<file path="config.mk">
export PLATFORM = ihp-sg13g2
export DESIGN_NAME = oled_cmd_receiver
export DESIGN_NICKNAME = d
export VERILOG_FILES = /design/src/rtl/oled_cmd_receiver.sv
export SDC_FILE = /design/constraint.sdc
export NUM_CORES = 1
export LEC_CHECK = 0
export ABC_AREA = 0
export BUFFER_PORTS_ARGS = -buffer_cell sg13g2_buf_2
export CAP_MARGIN = 20
export CORE_ASPECT_RATIO = 1.1
export CORE_UTILIZATION = 46
export CTS_BUF_LIST = sg13g2_buf_4 sg13g2_buf_8 sg13g2_buf_16
export DETAILED_ROUTE_END_ITERATION = 12
export PLACE_DENSITY = 0.79
export SLEW_MARGIN = 20
export SYNTH_ARGS = -nofsm -noshare
export SYNTH_HDL_FRONTEND = slang
export SYNTH_SLANG_ARGS = --single-unit
</file>
<file path="constraint.sdc">
create_clock -name clk -period 1.6 [get_ports clk]
set_clock_uncertainty 0.15 [all_clocks]
set_input_delay 0.48 -clock clk [delete_from_list [all_inputs] [get_ports clk]]
set_output_delay 0.48 -clock clk [all_outputs]
set_load 0.005 [all_outputs]
</file>
<file path="src/rtl/oled_cmd_receiver.sv">
// SPI command/data receiver for an OLED controller: synchronizes pad inputs, assembles bytes and decodes configuration commands.
// Optional sdout echo of the previously completed byte is enabled by defining OLED_CMD_RX_ECHO_EN.
module oled_cmd_receiver #(
    parameter int SYNC_STAGES = 2
) (
    input  logic       clk,
    input  logic       rst_n,
    input  logic       cs_n,
    input  logic       sclk,
    input  logic       sdin,
    input  logic       dc,
    input  logic       res_n,
    output logic       sdout,
    output logic       disp_on,
    output logic       charge_pump_en,
    output logic [5:0] mux_ratio,
    output logic [5:0] disp_offset,
    output logic [5:0] start_line,
    output logic [1:0] addr_mode,
    output logic [7:0] data_byte,
    output logic       data_valid,
    output logic [7:0] cmd_byte,
    output logic       cmd_valid,
    output logic       cmd_err
);

    typedef enum logic {IDLE, PARAM} state_t;

    logic [SYNC_STAGES-1:0] cs_sync, sclk_sync, sdin_sync, dc_sync, res_sync;
    logic cs_s, sclk_s, sdin_s, dc_s, res_s;
    logic sclk_d, sclk_rise, byte_done;
    logic [2:0] bit_cnt;
    logic [6:0] shift;
    logic [7:0] rx_byte;

    state_t     state, state_nxt;
    logic [7:0] opcode, opcode_nxt;
    logic       disp_on_nxt, cp_nxt;
    logic [5:0] mux_nxt, offset_nxt, line_nxt;
    logic [1:0] mode_nxt;
    logic [7:0] data_nxt, cmd_nxt;
    logic       dv_nxt, cv_nxt, ce_nxt;

    // Pad synchronizers; idle levels keep cs_n/sclk/res_n deasserted-high.
    always_ff @(posedge clk or negedge rst_n) begin
        if (!rst_n) begin
            cs_sync   <= '1;
            sclk_sync <= '1;
            res_sync  <= '1;
            sdin_sync <= '0;
            dc_sync   <= '0;
            sclk_d    <= 1'b1;
        end else begin
            cs_sync   <= {cs_sync[SYNC_STAGES-2:0], cs_n};
            sclk_sync <= {sclk_sync[SYNC_STAGES-2:0], sclk};
            res_sync  <= {res_sync[SYNC_STAGES-2:0], res_n};
            sdin_sync <= {sdin_sync[SYNC_STAGES-2:0], sdin};
            dc_sync   <= {dc_sync[SYNC_STAGES-2:0], dc};
            sclk_d    <= sclk_s;
        end
    end

    assign cs_s      = cs_sync[SYNC_STAGES-1];
    assign sclk_s    = sclk_sync[SYNC_STAGES-1];
    assign sdin_s    = sdin_sync[SYNC_STAGES-1];
    assign dc_s      = dc_sync[SYNC_STAGES-1];
    assign res_s     = res_sync[SYNC_STAGES-1];
    assign sclk_rise = sclk_s & ~sclk_d & ~cs_s;
    assign byte_done = sclk_rise && (bit_cnt == 3'd7);
    assign rx_byte   = {shift, sdin_s};

    always_ff @(posedge clk or negedge rst_n) begin
        if (!rst_n) begin
            bit_cnt <= 3'd0;
            shift   <= 7'd0;
        end else if (!res_s || cs_s) begin
            bit_cnt <= 3'd0;
        end else if (sclk_rise) begin
            bit_cnt <= bit_cnt + 3'd1;
            shift   <= {shift[5:0], sdin_s};
        end
    end

    always_ff @(posedge clk or negedge rst_n) begin
        if (!rst_n) begin
            state          <= IDLE;
            opcode         <= 8'h00;
            disp_on        <= 1'b0;
            charge_pump_en <= 1'b0;
            mux_ratio      <= 6'd63;
            disp_offset    <= 6'd0;
            start_line     <= 6'd0;
            addr_mode      <= 2'd2;
            data_byte      <= 8'h00;
            cmd_byte       <= 8'h00;
            data_valid     <= 1'b0;
            cmd_valid      <= 1'b0;
            cmd_err        <= 1'b0;
        end else begin
            state          <= state_nxt;
            opcode         <= opcode_nxt;
            disp_on        <= disp_on_nxt;
            charge_pump_en <= cp_nxt;
            mux_ratio      <= mux_nxt;
            disp_offset    <= offset_nxt;
            start_line     <= line_nxt;
            addr_mode      <= mode_nxt;
            data_byte      <= data_nxt;
            cmd_byte       <= cmd_nxt;
            data_valid     <= dv_nxt;
            cmd_valid      <= cv_nxt;
            cmd_err        <= ce_nxt;
        end
    end

    always_comb begin
        state_nxt   = state;
        opcode_nxt  = opcode;
        disp_on_nxt = disp_on;
        cp_nxt      = charge_pump_en;
        mux_nxt     = mux_ratio;
        offset_nxt  = disp_offset;
        line_nxt    = start_line;
        mode_nxt    = addr_mode;
        data_nxt    = data_byte;
        cmd_nxt     = cmd_byte;
        dv_nxt      = 1'b0;
        cv_nxt      = 1'b0;
        ce_nxt      = 1'b0;
        if (byte_done && dc_s) begin
            data_nxt = rx_byte;
            dv_nxt   = 1'b1;
        end else if (byte_done) begin
            cmd_nxt = rx_byte;
            cv_nxt  = 1'b1;
            case (state)
                IDLE: begin
                    if (rx_byte == 8'hAE) begin
                        disp_on_nxt = 1'b0;
                    end else if (rx_byte == 8'hAF) begin
                        disp_on_nxt = 1'b1;
                    end else if (rx_byte[7:6] == 2'b01) begin
                        line_nxt = rx_byte[5:0];
                    end else if (rx_byte == 8'hA8 || rx_byte == 8'hD3 ||
                                 rx_byte == 8'h8D || rx_byte == 8'h20) begin
                        opcode_nxt = rx_byte;
                        state_nxt  = PARAM;
                    end else begin
                        cv_nxt = 1'b0;
                        ce_nxt = 1'b1;
                    end
                end
                PARAM: begin
                    state_nxt = IDLE;
                    case (opcode)
                        8'hA8: begin
                            if (rx_byte[5:0] >= 6'd15) mux_nxt = rx_byte[5:0];
                            else begin
                                cv_nxt = 1'b0;
                                ce_nxt = 1'b1;
                            end
                        end
                        8'hD3: offset_nxt = rx_byte[5:0];
                        8'h8D: cp_nxt = rx_byte[2];
                        default: begin
                            if (rx_byte[1:0] != 2'd3) mode_nxt = rx_byte[1:0];
                            else begin
                                cv_nxt = 1'b0;
                                ce_nxt = 1'b1;
                            end
                        end
                    endcase
                end
                default: state_nxt = IDLE;
            endcase
        end
        // OLED reset pin wins over any byte completing in the same cycle.
        if (!res_s) begin
            state_nxt   = IDLE;
            opcode_nxt  = 8'h00;
            disp_on_nxt = 1'b0;
            cp_nxt      = 1'b0;
            mux_nxt     = 6'd63;
            offset_nxt  = 6'd0;
            line_nxt    = 6'd0;
            mode_nxt    = 2'd2;
            data_nxt    = 8'h00;
            cmd_nxt     = 8'h00;
            dv_nxt      = 1'b0;
            cv_nxt      = 1'b0;
            ce_nxt      = 1'b0;
        end
    end

`ifdef OLED_CMD_RX_ECHO_EN
    logic       cs_d, cs_fall, sclk_fall;
    logic [7:0] last_byte, echo_sh;

    assign cs_fall   = ~cs_s & cs_d;
    assign sclk_fall = ~sclk_s & sclk_d & ~cs_s;

    // Reload at each byte boundary so back-to-back bytes in one frame echo correctly.
    always_ff @(posedge clk or negedge rst_n) begin
        if (!rst_n) begin
            cs_d      <= 1'b1;
            last_byte <= 8'h00;
            echo_sh   <= 8'h00;
        end else begin
            cs_d <= cs_s;
            if (!res_s) begin
                last_byte <= 8'h00;
                echo_sh   <= 8'h00;
            end else begin
                if (byte_done) last_byte <= rx_byte;
                if (cs_fall) echo_sh <= last_byte;
                else if (sclk_fall) echo_sh <= (bit_cnt == 3'd0) ? last_byte : {echo_sh[6:0], 1'b0};
            end
        end
    end

    assign sdout = echo_sh[7];
`else
    assign sdout = 1'b0;
`endif

endmodule

</file>
Word-level counts from Yosys, hierarchy flattened
Index checks and enable logic that the tools add are counted.

Flip-flop bits (word level): 71. Output and inout port bits: 42. Bits of input ports: 7. Word-level logic and storage cells: 158.

Bitwise gates (word level): 6. Reductions and logical operators: 19. Eq/ne operators: 29. Magnitude comparators: 1. Muxes and demuxes: 81. Add/sub/neg operators: 1.

Operator list (count): 2-to-1 mux 6 bit (18); 2-to-1 mux 8 bit (13); equality test 8 bit, second input constant (8); 2-to-1 mux 1 bit (37); != test 2 x 1 -> 1 bit, second input constant (10); != test 2 bit, second input constant (7); 2-to-1 mux 2 bit (6); AND reduction 4 bit (3); one-hot mux 1 bit (2 select lines) (5); AND reduction 5 bit (2); equality test 8 x 6 -> 1 bit, second input constant (1); AND reduction 7 bit (1); >= comparator 6 x 4 -> 1 bit, second input constant (1); 2-to-1 mux 3 bit (2); AND reduction 6 bit (1); logical OR 1 bit (4); NOT 1 bit (4); AND reduction 2 bit (2); adder 3 x 1 -> 3 bit, second input constant (1); equality test 3 bit, second input constant (1); != test 3 x 1 -> 1 bit, second input constant (1); OR reduction 3 bit (1); AND 1 bit (2); equality test 2 x 1 -> 1 bit, second input constant (1); other kinds (4) (5).

Depth between registers and ports, before layout
Gate-level depths: netlist of the first run.

Word-level depth: 12. Depth in mapped cells: 7. Gate-level depth less buffers: 5.

Least setup slack after synthesis of the first run
No wires, ideal clock.

Kind: register to register. From: register opcode[0]. To: register mux_ratio[4]. Stages on the path, launching flop included: 6. Buffers on the path: 0. Required time: 1.328 ns. Slack: 0.241 ns. Period minus slack after synthesis: 1.359 ns. Library setup time: 0.122 ns. Arrival time: 1.087 ns. Path through: dfrbpq_1 > or4_1 > or3_1 > nor4_2 > mux2_1 > nor2_1.

Word-level cells in the longest chain between the ends: 3.

RTL lines: from (decl) (RTL line 37) `logic [7:0] opcode, opcode_nxt;`; from (signal assigned) (RTL line 101) `opcode <= opcode_nxt;`; equality test 8 bit (RTL line 155) `case (opcode)`; != test 2 x 1 -> 1 bit (no source line); AND reduction 5 bit (no source line); to (signal assigned) (RTL line 104) `mux_ratio <= mux_nxt;`; to (decl) (RTL line 16) `output logic [5:0] mux_ratio,`.

Every way passes these cells. A chain may end at the register's enable or synchronous reset.

Final worst setup path of the first run
From: register sclk_d. To: register mux_ratio[4].

Word-level cells in the longest chain between the ends: 7. Elaborated cells between the ends (all ways): 8. Classes of those cells: eq/ne: 2; bitwise: 3; reduce/logical: 3.

RTL lines: from (decl) (RTL line 31) `logic sclk_d, sclk_rise, byte_done;`; from (signal assigned) (RTL line 59) `sclk_d <= sclk_s;`; NOT 1 bit * (RTL line 68) `assign sclk_rise = sclk_s & ~sclk_d & ~cs_s;`; AND 1 bit * (2 in series) (RTL line 68); logical AND 1 bit * (RTL line 69) `assign byte_done = sclk_rise && (bit_cnt == 3'd7);`; logical AND 1 bit (RTL line 130) `if (byte_done && dc_s) begin`; != test 2 bit (no source line); AND reduction 5 bit (no source line) *.

Mark *: on every way between the ends. The rest lies on a longest branch, timed or not.

==> impl_metrics.json, run 1 <==
{
  "status": "finished, violations left",
  "violations": "fanout limit",
  "syn_avg_cell_area_um2": 19.6,
  "vias": 2331,
  "critPathLaunch": "sclk_d",
  "rsz0062_at_grt": "false",
  "cts_resized": 0,
  "h-tree-depth": 4,
  "yosysMostFrequentCell": "dfrbpq_1",
  "cts_inserted_buffers": 17,
  "stdcell_area_mm2": 0.00722,
  "drt-pass1-iter-count": 4,
  "worstPathArrival_ns": 1.66,
  "ys_ff_latch": 71,
  "finalNetCount": 392,
  "metal4_wirelength_um": 374,
  "p_per_area_mw_per_mm2": 677,
  "syn_nets": 299,
  "first_global_vias": 2443,
  "detail-route-antenna-nets": 0,
  "total_leakage_power_nw": 353,
  "dieArea_mm2": 0.0215,
  "synth_ff_type": "dfrbpq_1",
  "via_per_inst": 5.95,
  "min_path_type": "register to register",
  "finalHoldViolCount": 0,
  "drtIter0Drc": 116,
  "syn_to_final_growth_pct": 25.9,
  "max_freq_mhz": 678,
  "reg2regPathDepth": 6,
  "peakVddDrop_uv": 6060,
  "place_inst": 360,
  "endpoint": "mux_ratio[4]",
  "wl_metal2_mm": 5.86,
  "n_tap_cell": 0,
  "grt_max_degree": 17,
  "final.min_clock_period_ns": 1.47,
  "grt.total_usage": 0.0706,
  "clock-root-buffer": "buf_4",
  "drv_fanout": 1,
  "layout-drive-gt1-share": 0.184,
  "fin_cells": 392,
  "worstSetupEndpointType": "register",
  "drc_errors": 0,
  "whs_ns": 0.0438,
  "post-route-period-util": 0.921,
  "tritoncts": "done",
  "relSlewSlack": 0.848,
  "synth.top_cell.area_share": 0.607,
  "yosysSeqAreaShare": 0.607,
  "max-cap-violations": 0,
  "synth_common_cells": "dfrbpq_1 (71), mux2_1 (34), nor2b_1 (32)",
  "die_w_um": 141,
  "total_power_mw": 4.89,
  "netlist_instances": 292,
  "crit_required_ns": 1.79,
  "clkLatencyLatePin_ns": 0.47,
  "clockBufferDepth": 2,
  "rows": 30,
  "rr_startpoint": "sclk_d",
  "rrSetupSlack_ns": 0.13,
  "grt_pass1_wl_mm": 16.6,
  "antenna_found_initial": 0,
  "tightest_slew_ns": 0.380,
  "cp-start-kind": "register",
  "hpwl_mm": 7.52,
  "crit_fanout": 6,
  "place_area_mm2": 0.00634,
  "num_io_pins": 49,
  "synth_top_area_cell": "dfrbpq_1",
  "core_area_mm2": 0.0120,
  "path_clk_slew_ns": 0.03,
  "start_util": 0.477,
  "gp_congestion": 0.482,
  "worstSetupPathType": "register to register",
  "wl_metal3_mm": 4.33,
  "synth_warnings": 1,
  "die_h_um": 152,
  "diodes": 0,
  "r2r_end": "mux_ratio[4]",
  "setup_viol": 0,
  "fill_cells": 608,
  "drv_slew": 0,
  "synthTopCellsByArea": "dfrbpq_1 (61%), mux2_1 (11%), nor2b_1 (5.1%)",
  "post_drt_wl_per_cell_um": 27.0,
  "topRoutingLayerUsed": "Metal4",
  "clock-sinks": 71,
  "ys_types": 30,
  "grt_overflow": 0,
  "fin_setup_tns_ns": 0,
  "routed_wl_mm": 10.6,
  "syn-cell-area_mm2": 0.00573,
  "place.port_buffers": 47
}
## sequential cells by signal (all words and copies together) (netlist names)
| signal | flops |
|---|---|
| sclk_d | 1 |
| disp_on | 1 |
| bit_cnt | 3 |
| cmd_byte | 8 |
| cmd_valid | 1 |
| data_valid | 1 |
| start_line | 6 |
| cmd_err | 1 |
| data_byte | 8 |
| mux_ratio | 6 |
| sclk_sync | 2 |
| state | 1 |
| dc_sync | 2 |
| addr_mode | 2 |
| charge_pump_en | 1 |
| sdin_sync | 2 |
| opcode | 8 |
| cs_sync | 2 |
| disp_offset | 6 |
| shift | 7 |
| res_sync | 2 |
## worst min path at each step
stage,slack (ns),to,cells past startpoint,from
detailed placement,0.03,sclk_sync[1],0,sclk_sync[0]
finish,0.04,cs_sync[1],0,cs_sync[0]
floorplan,0.03,cs_sync[1],0,cs_sync[0]
CTS,0.04,res_sync[1],0,res_sync[0]
global route,0.03,res_sync[1],0,res_sync[0]
global placement,0.03,res_sync[1],0,res_sync[0]
## worst max-delay path: stages (launching register included)
cell,delay (ns)
dfrbpq_1,0.19
nor2b_2,0.17
nand4_1,0.24
nor4_2,0.17
buf_1,0.18
mux2_1,0.19
nor2_1,0.07
## kinds of logic (layout without fill, tap and decap cells)
logic type | after synthesis | in the layout | share of synthesized area
mux | 34 | 34 | 0.108
buf+inv | 40 | 140 | 0.0443
other cells | 1 | 1 | 0.00127
simple gates | 115 | 115 | 0.184
flops | 71 | 71 | 0.607
xor+xnor | 4 | 4 | 0.0101
compound gates | 27 | 27 | 0.0465
## where the power goes
| part | switching (mW) | internal, mW |
|---|---|---|
| Sequential | 0.0576 | 2.46 |
| Clock | 0.617 | 1.55 |
| Combinational | 0.124 | 0.0857 |
| Total | 0.799 | 4.09 |
## stage by stage
step,util,setup slack (ns)
finish,0.600,0.126
detailed placement,0.527,0.118
global route,0.600,0.0199
floorplan,-,0.241
CTS,0.599,0.0922
global placement,0.527,0.169
## final cells by class
| class | instances | area, um^2 | area share |
|---|---|---|---|
| Clock buffer | 17 | 740 | 0.103 |
| Tie cell | 1 | 7.26 | 0.00101 |
| Multi-Input combinational cell | 180 | 1990 | 0.276 |
| Timing Repair Buffer | 92 | 833 | 0.115 |
| Inverter | 22 | 120 | 0.0166 |
| Sequential cell | 71 | 3480 | 0.482 |
| Clock inverter | 9 | 49.0 | 0.00678 |
## cells in the final DEF, fill, tap and decap left out, drive strengths merged, types with 5 or more instances in the layout
cell type,instances
nand3,6
dlygate4sd3,5
buf,104
a21oi,12
nor2b,33
nor4,6
a22oi,10
nand2,26
dfrbpq,71
mux2,34
nor3,7
nor2,14
inv,31
## per-layer routing
| layer | GRT usage | vias to the layer above |
|---|---|---|
| Metal4 | 0.000628 | 0 |
| Metal1 | - | 1227 |
| Metal3 | 0.107 | 55 |
| Metal5 | 0 | - |
| Metal2 | 0.183 | 1049 |
## timing repair
action | CTS | global route
hold buffers | 5 | 0
setup endpoints to repair | 0 | 6
setup buffers | 0 | 1
endpoints found under the hold margin | 5 | 0
(Power assumes the default switching activity.)
==> run 2, diff against run 1 <==
--- a/config.mk
+++ b/config.mk
@@ -13,6 +13,7 @@
 export CTS_BUF_LIST = sg13g2_buf_4 sg13g2_buf_8 sg13g2_buf_16
 export DETAILED_ROUTE_END_ITERATION = 12
 export PLACE_DENSITY = 0.79
+export RECOVER_POWER = 100
 export SLEW_MARGIN = 20
 export SYNTH_ARGS = -nofsm -noshare
 export SYNTH_HDL_FRONTEND = slang
==> run 2 against run 1 <==
  * The flow still finishes with violations (fanout limit)
  * Die area is the same
  * Register-to-register slack lost 0.03 ns
  * Fmax shrank 1.8%
  * Sequential power is essentially flat
  * Core utilization shrank 0.94 points
  * Sequential cell count is the same
  * Routed wire length shrank 1.2%
  * First-iteration DRC count grew 29%
  * Worst hold slack lost 0.0012 ns
  * Largest cell class unchanged
==> impl_metrics.json, run 2 (synthesis gave the netlist of run 1 again) <==
{
  "diodes": 0,
  "clock-root-buffer": "buf_4",
  "metal4_wirelength_um": 372,
  "routed_wl_mm": 10.4,
  "drv_slew": 0,
  "setup_viol": 0,
  "tritoncts": "done",
  "relSlewSlack": 0.851,
  "finalNetCount": 392,
  "die_w_um": 141,
  "hpwl_mm": 7.52,
  "drv_fanout": 1,
  "total_leakage_power_nw": 354,
  "grt.total_usage": 0.0706,
  "start_util": 0.477,
  "max_freq_mhz": 666,
  "rr_startpoint": "opcode[0]",
  "total_power_mw": 4.88,
  "num_io_pins": 49,
  "min_path_type": "register to register",
  "status": "finished, violations left",
  "grt_overflow": 0,
  "rows": 30,
  "violations": "fanout limit",
  "drtIter0Drc": 150,
  "drt-pass1-iter-count": 4,
  "p_per_area_mw_per_mm2": 687,
  "tightest_slew_ns": 0.375,
  "n_tap_cell": 0,
  "wl_metal2_mm": 5.73,
  "clock-sinks": 71,
  "clockBufferDepth": 2,
  "vias": 2346,
  "final_common_cell": "buf_1",
  "first_global_vias": 2443,
  "drc_errors": 0,
  "reg_top3": "cmd_byte (8), data_byte (8), opcode (8)",
  "layout-drive-gt1-share": 0.0612,
  "dieArea_mm2": 0.0215,
  "via_per_inst": 5.98,
  "peakVddDrop_uv": 5780,
  "detail-route-antenna-nets": 0,
  "worstSetupEndpointType": "register",
  "h-tree-depth": 4,
  "fin_setup_tns_ns": 0,
  "gp_congestion": 0.482,
  "place.port_buffers": 47,
  "path_clk_slew_ns": 0.04,
  "worstPathArrival_ns": 1.69,
  "grt_max_degree": 17,
  "cts_resized": 0,
  "antenna_found_initial": 0,
  "critPathLaunch": "opcode[0]",
  "finalHoldViolCount": 0,
  "max-cap-violations": 0,
  "syn_to_final_growth_pct": 24.0,
  "cp-start-kind": "register",
  "crit_required_ns": 1.79,
  "post-route-period-util": 0.938,
  "wl_metal3_mm": 4.34,
  "hold_path.startpoint": "sclk_sync[0]",
  "worstSetupPathType": "register to register",
  "clkLatencyLatePin_ns": 0.46,
  "core_area_mm2": 0.0120,
  "post_drt_wl_per_cell_um": 26.6,
  "final_cell_mix": "buf_1 (83), dfrbpq_1 (71), mux2_1 (34)",
  "grt_pass1_wl_mm": 16.6,
  "die_h_um": 152,
  "crit_fanout": 5,
  "final.min_clock_period_ns": 1.50,
  "cts_inserted_buffers": 17,
  "whs_ns": 0.0426
}
-- run 2: power breakdown --
| group | switching, mW | internal [mW] | total [mW] |
|---|---|---|---|
| Sequential | 0.0567 | 2.46 | 2.52 |
| Combinational | 0.123 | 0.0821 | 0.205 |
| Clock | 0.614 | 1.55 | 2.16 |
| Total | 0.794 | 4.09 | 4.88 |
-- run 2: timing repair --
action	4_1_cts	5_1_grt
setup buffers	0	1
hold buffers	5	0
setup endpoints to repair	0	6
endpoints found under the hold margin	5	0
-- run 2: routing by layer --
| layer | track usage | vias up | share of wire |
|---|---|---|---|
| Metal2 | 0.183 | 1060 | 0.55 |
| Metal3 | 0.107 | 55 | 0.42 |
| Metal4 | 0.000628 | 0 | 0.036 |
| Metal5 | 0 | - | 0 |
| Metal1 | - | 1231 | - |
-- run 2: layout make-up --
type,count,area (um^2)
fillers,626,4920
flip-flops and latches,71,3480
multi-input cells,180,1990
clock buffers,17,740
repair buffers,92,720
inverters,22,120
clock inverters,9,49.0
tie cells,1,7.26
-- run 2: worst max-delay path: stages, from the launching register on --
cell and delay [ns]:
dfrbpq_1 0.23, nand2b_1 0.10, nor4_1 0.33, nand3_1 0.14, buf_1 0.14, buf_1 0.14
mux2_1 0.15
-- run 2: final timing paths --
path / end / slack (ns) / cells past startpoint
worst min-delay path: sclk_sync[1] / 0.04 / 0
worst min register to register: sclk_sync[1] / 0.04 / 0
max in group asynchronous: disp_offset[3] / 0.64 / 3
worst max-delay path: disp_offset[3] / 0.1 / 6
worst max register to register: disp_offset[3] / 0.1 / 6
min in group asynchronous: data_byte[3] / 0.28 / 2
-- run 2: metrics by stage --
stage	std cells	worst slack (ns)	cell area, um^2	util
floorplan	292	0.241	5730	-
global placement	360	0.169	6340	0.527
detailed placement	360	0.118	6340	0.527
CTS	391	0.0922	7210	0.599
global route	392	-0.000899	7110	0.591
finish	392	0.0989	7110	0.591
==> run 3, diff against run 2 <==
--- a/config.mk
+++ b/config.mk
@@ -12,7 +12,7 @@
 export CORE_UTILIZATION = 46
 export CTS_BUF_LIST = sg13g2_buf_4 sg13g2_buf_8 sg13g2_buf_16
 export DETAILED_ROUTE_END_ITERATION = 12
-export PLACE_DENSITY = 0.79
+export PLACE_DENSITY = 0.74
 export RECOVER_POWER = 100
 export SLEW_MARGIN = 20
 export SYNTH_ARGS = -nofsm -noshare
==> run 3 against run 2 <==
  * The flow still finishes with violations (fanout limit)
  * Sequential share of layout area about the same
  * Setup slack improved by 0.036 ns
  * Via count shrank 0.38%
  * Core utilization barely moved
  * Routed wire length fell by 1.6%
  * Die area unchanged
  * Final cell count unchanged
  * Largest power group unchanged
  * Highest routed layer is now Metal5
==> impl_metrics.json, run 3 (synthesis gave the netlist of run 1 again) <==
{
  "status": "finished, violations left",
  "violations": "fanout limit",
  "rsz0062_at_grt": "false",
  "final_common_cell": "buf_1",
  "routed_wl_mm": 10.3,
  "num_io_pins": 49,
  "cpMaxStageDelayCell": "and4_1",
  "post-route-period-util": 0.916,
  "h-tree-depth": 4,
  "relSlewSlack": 0.864,
  "grt_max_degree": 17,
  "grt.total_usage": 0.0705,
  "worstPathCellList": "nor2b_2 -> and4_1 -> nand3_1 -> buf_1 -> mux2_1 -> nor2b_1",
  "detail-route-antenna-nets": 0,
  "crit_family": "simple AND/OR/NAND/NOR gates",
  "clock-sinks": 71,
  "critPathMaxStageDelay_ns": 0.27,
  "finalHoldViolCount": 0,
  "multi_input_area_mm2": 0.00199,
  "cp-start-kind": "register",
  "crit_fanout": 7,
  "first_global_vias": 2509,
  "whs_ns": 0.0444,
  "post-route-util": 0.591,
  "reg_top3": "cmd_byte (8), data_byte (8), opcode (8)",
  "fin_cells": 392,
  "worstSetupPathType": "register to register",
  "total_leakage_power_nw": 353,
  "path_buf_inv": 1,
  "antenna_found_initial": 0,
  "worstSetupEndpointType": "register",
  "vias": 2337,
  "cts_inserted_buffers": 17,
  "max-cap-violations": 0,
  "n_tap_cell": 0,
  "final_cell_mix": "buf_1 (80), dfrbpq_1 (71), mux2_1 (34)",
  "finalNetCount": 392,
  "total_power_mw": 4.88,
  "start_util": 0.477,
  "fin_setup_tns_ns": 0,
  "tritoncts": "done",
  "setup_viol": 0,
  "gp_congestion": 0.486,
  "grt_overflow": 0,
  "fill_cells": 624,
  "crit_required_ns": 1.78,
  "peakVddDrop_uv": 5620,
  "clock-root-buffer": "buf_4",
  "min_path_type": "register to register",
  "layout-drive-gt1-share": 0.0689,
  "place_inst": 359,
  "post_drt_wl_per_cell_um": 26.2,
  "rows": 30,
  "core_area_mm2": 0.0120,
  "worstPathArrival_ns": 1.65,
  "hpwl_mm": 7.51,
  "drv_slew": 0,
  "drt-pass1-iter-count": 4,
  "drtIter0Drc": 73,
  "ff_latch_area_mm2": 0.00348,
  "dieArea_mm2": 0.0215,
  "final.min_clock_period_ns": 1.47,
  "syn_to_final_growth_pct": 24.1,
  "path_clk_slew_ns": 0.04,
  "place.port_buffers": 47,
  "tightest_slew_ns": 0.342,
  "clockBufferDepth": 2,
  "via_per_inst": 5.96,
  "drv_fanout": 1,
  "drc_errors": 0,
  "max_freq_mhz": 682,
  "die_h_um": 152,
  "diodes": 0,
  "clkLatencyLatePin_ns": 0.46,
  "die_w_um": 141,
  "p_per_area_mw_per_mm2": 686,
  "grt_pass1_wl_mm": 16.6
}
-- run 3: layout make-up --
| class | instances | area share |
|---|---|---|
| inverters | 22 | 0.0168 |
| clock inverters | 9 | 0.00689 |
| multi-input cells | 180 | 0.280 |
| repair buffers | 92 | 0.102 |
| clock buffers | 17 | 0.104 |
| flip-flops and latches | 71 | 0.489 |
| tie cells | 1 | 0.00102 |
-- run 3: per-layer routing --
metal	share of wire	vias up	wire, um	track usage
Metal4	0.017	4	175	0.000837
Metal2	0.56	1059	5720	0.180
Metal5	0.00088	-	9	0
Metal3	0.43	45	4370	0.108
Metal1	-	1229	-	-
-- run 3: stage by stage --
stage	setup WS [ns]	instance area [um^2]
after floorplan	0.241	5730
after global placement	0.185	6320
after detailed placement	0.0753	6320
after CTS	0.0487	7190
after global routing	0.00635	7110
final	0.134	7110
-- run 3: worst reg2reg max path, delay by kind of cell (launching register included) --
family / cells / stage delay, ns
buf+inv: 1 / 0.18
flops: 1 / 0.18
mux: 1 / 0.18
simple gates: 4 / 0.65
-- run 3: worst paths after layout --
| kind | startpoint | cells after the start | slack (ns) | endpoint |
|---|---|---|---|---|
| worst max-delay path | sclk_d | 6 | 0.13 | start_line[2] |
| worst min register to register | res_sync[0] | 0 | 0.04 | res_sync[1] |
| worst min-delay path | res_sync[0] | 0 | 0.04 | res_sync[1] |
| worst max register to register | sclk_d | 6 | 0.13 | start_line[2] |
| max in group asynchronous | rst_n | 3 | 0.62 | mux_ratio[3] |
| min in group asynchronous | rst_n | 1 | 0.21 | dc_sync[1] |
-- run 3: power by group --
group	total, mW	switching [mW]	internal, mW
combinational	0.203	0.122	0.0809
clock	2.15	0.609	1.55
sequential	2.52	0.0603	2.46
total	4.88	0.792	4.08
-- run 3: timing repair --
action,4_1_cts,5_1_grt
endpoints found under the setup margin,0,5
hold buffers,5,0
endpoints found under the hold margin,5,0
setup buffers,0,2
resized for setup,0,1
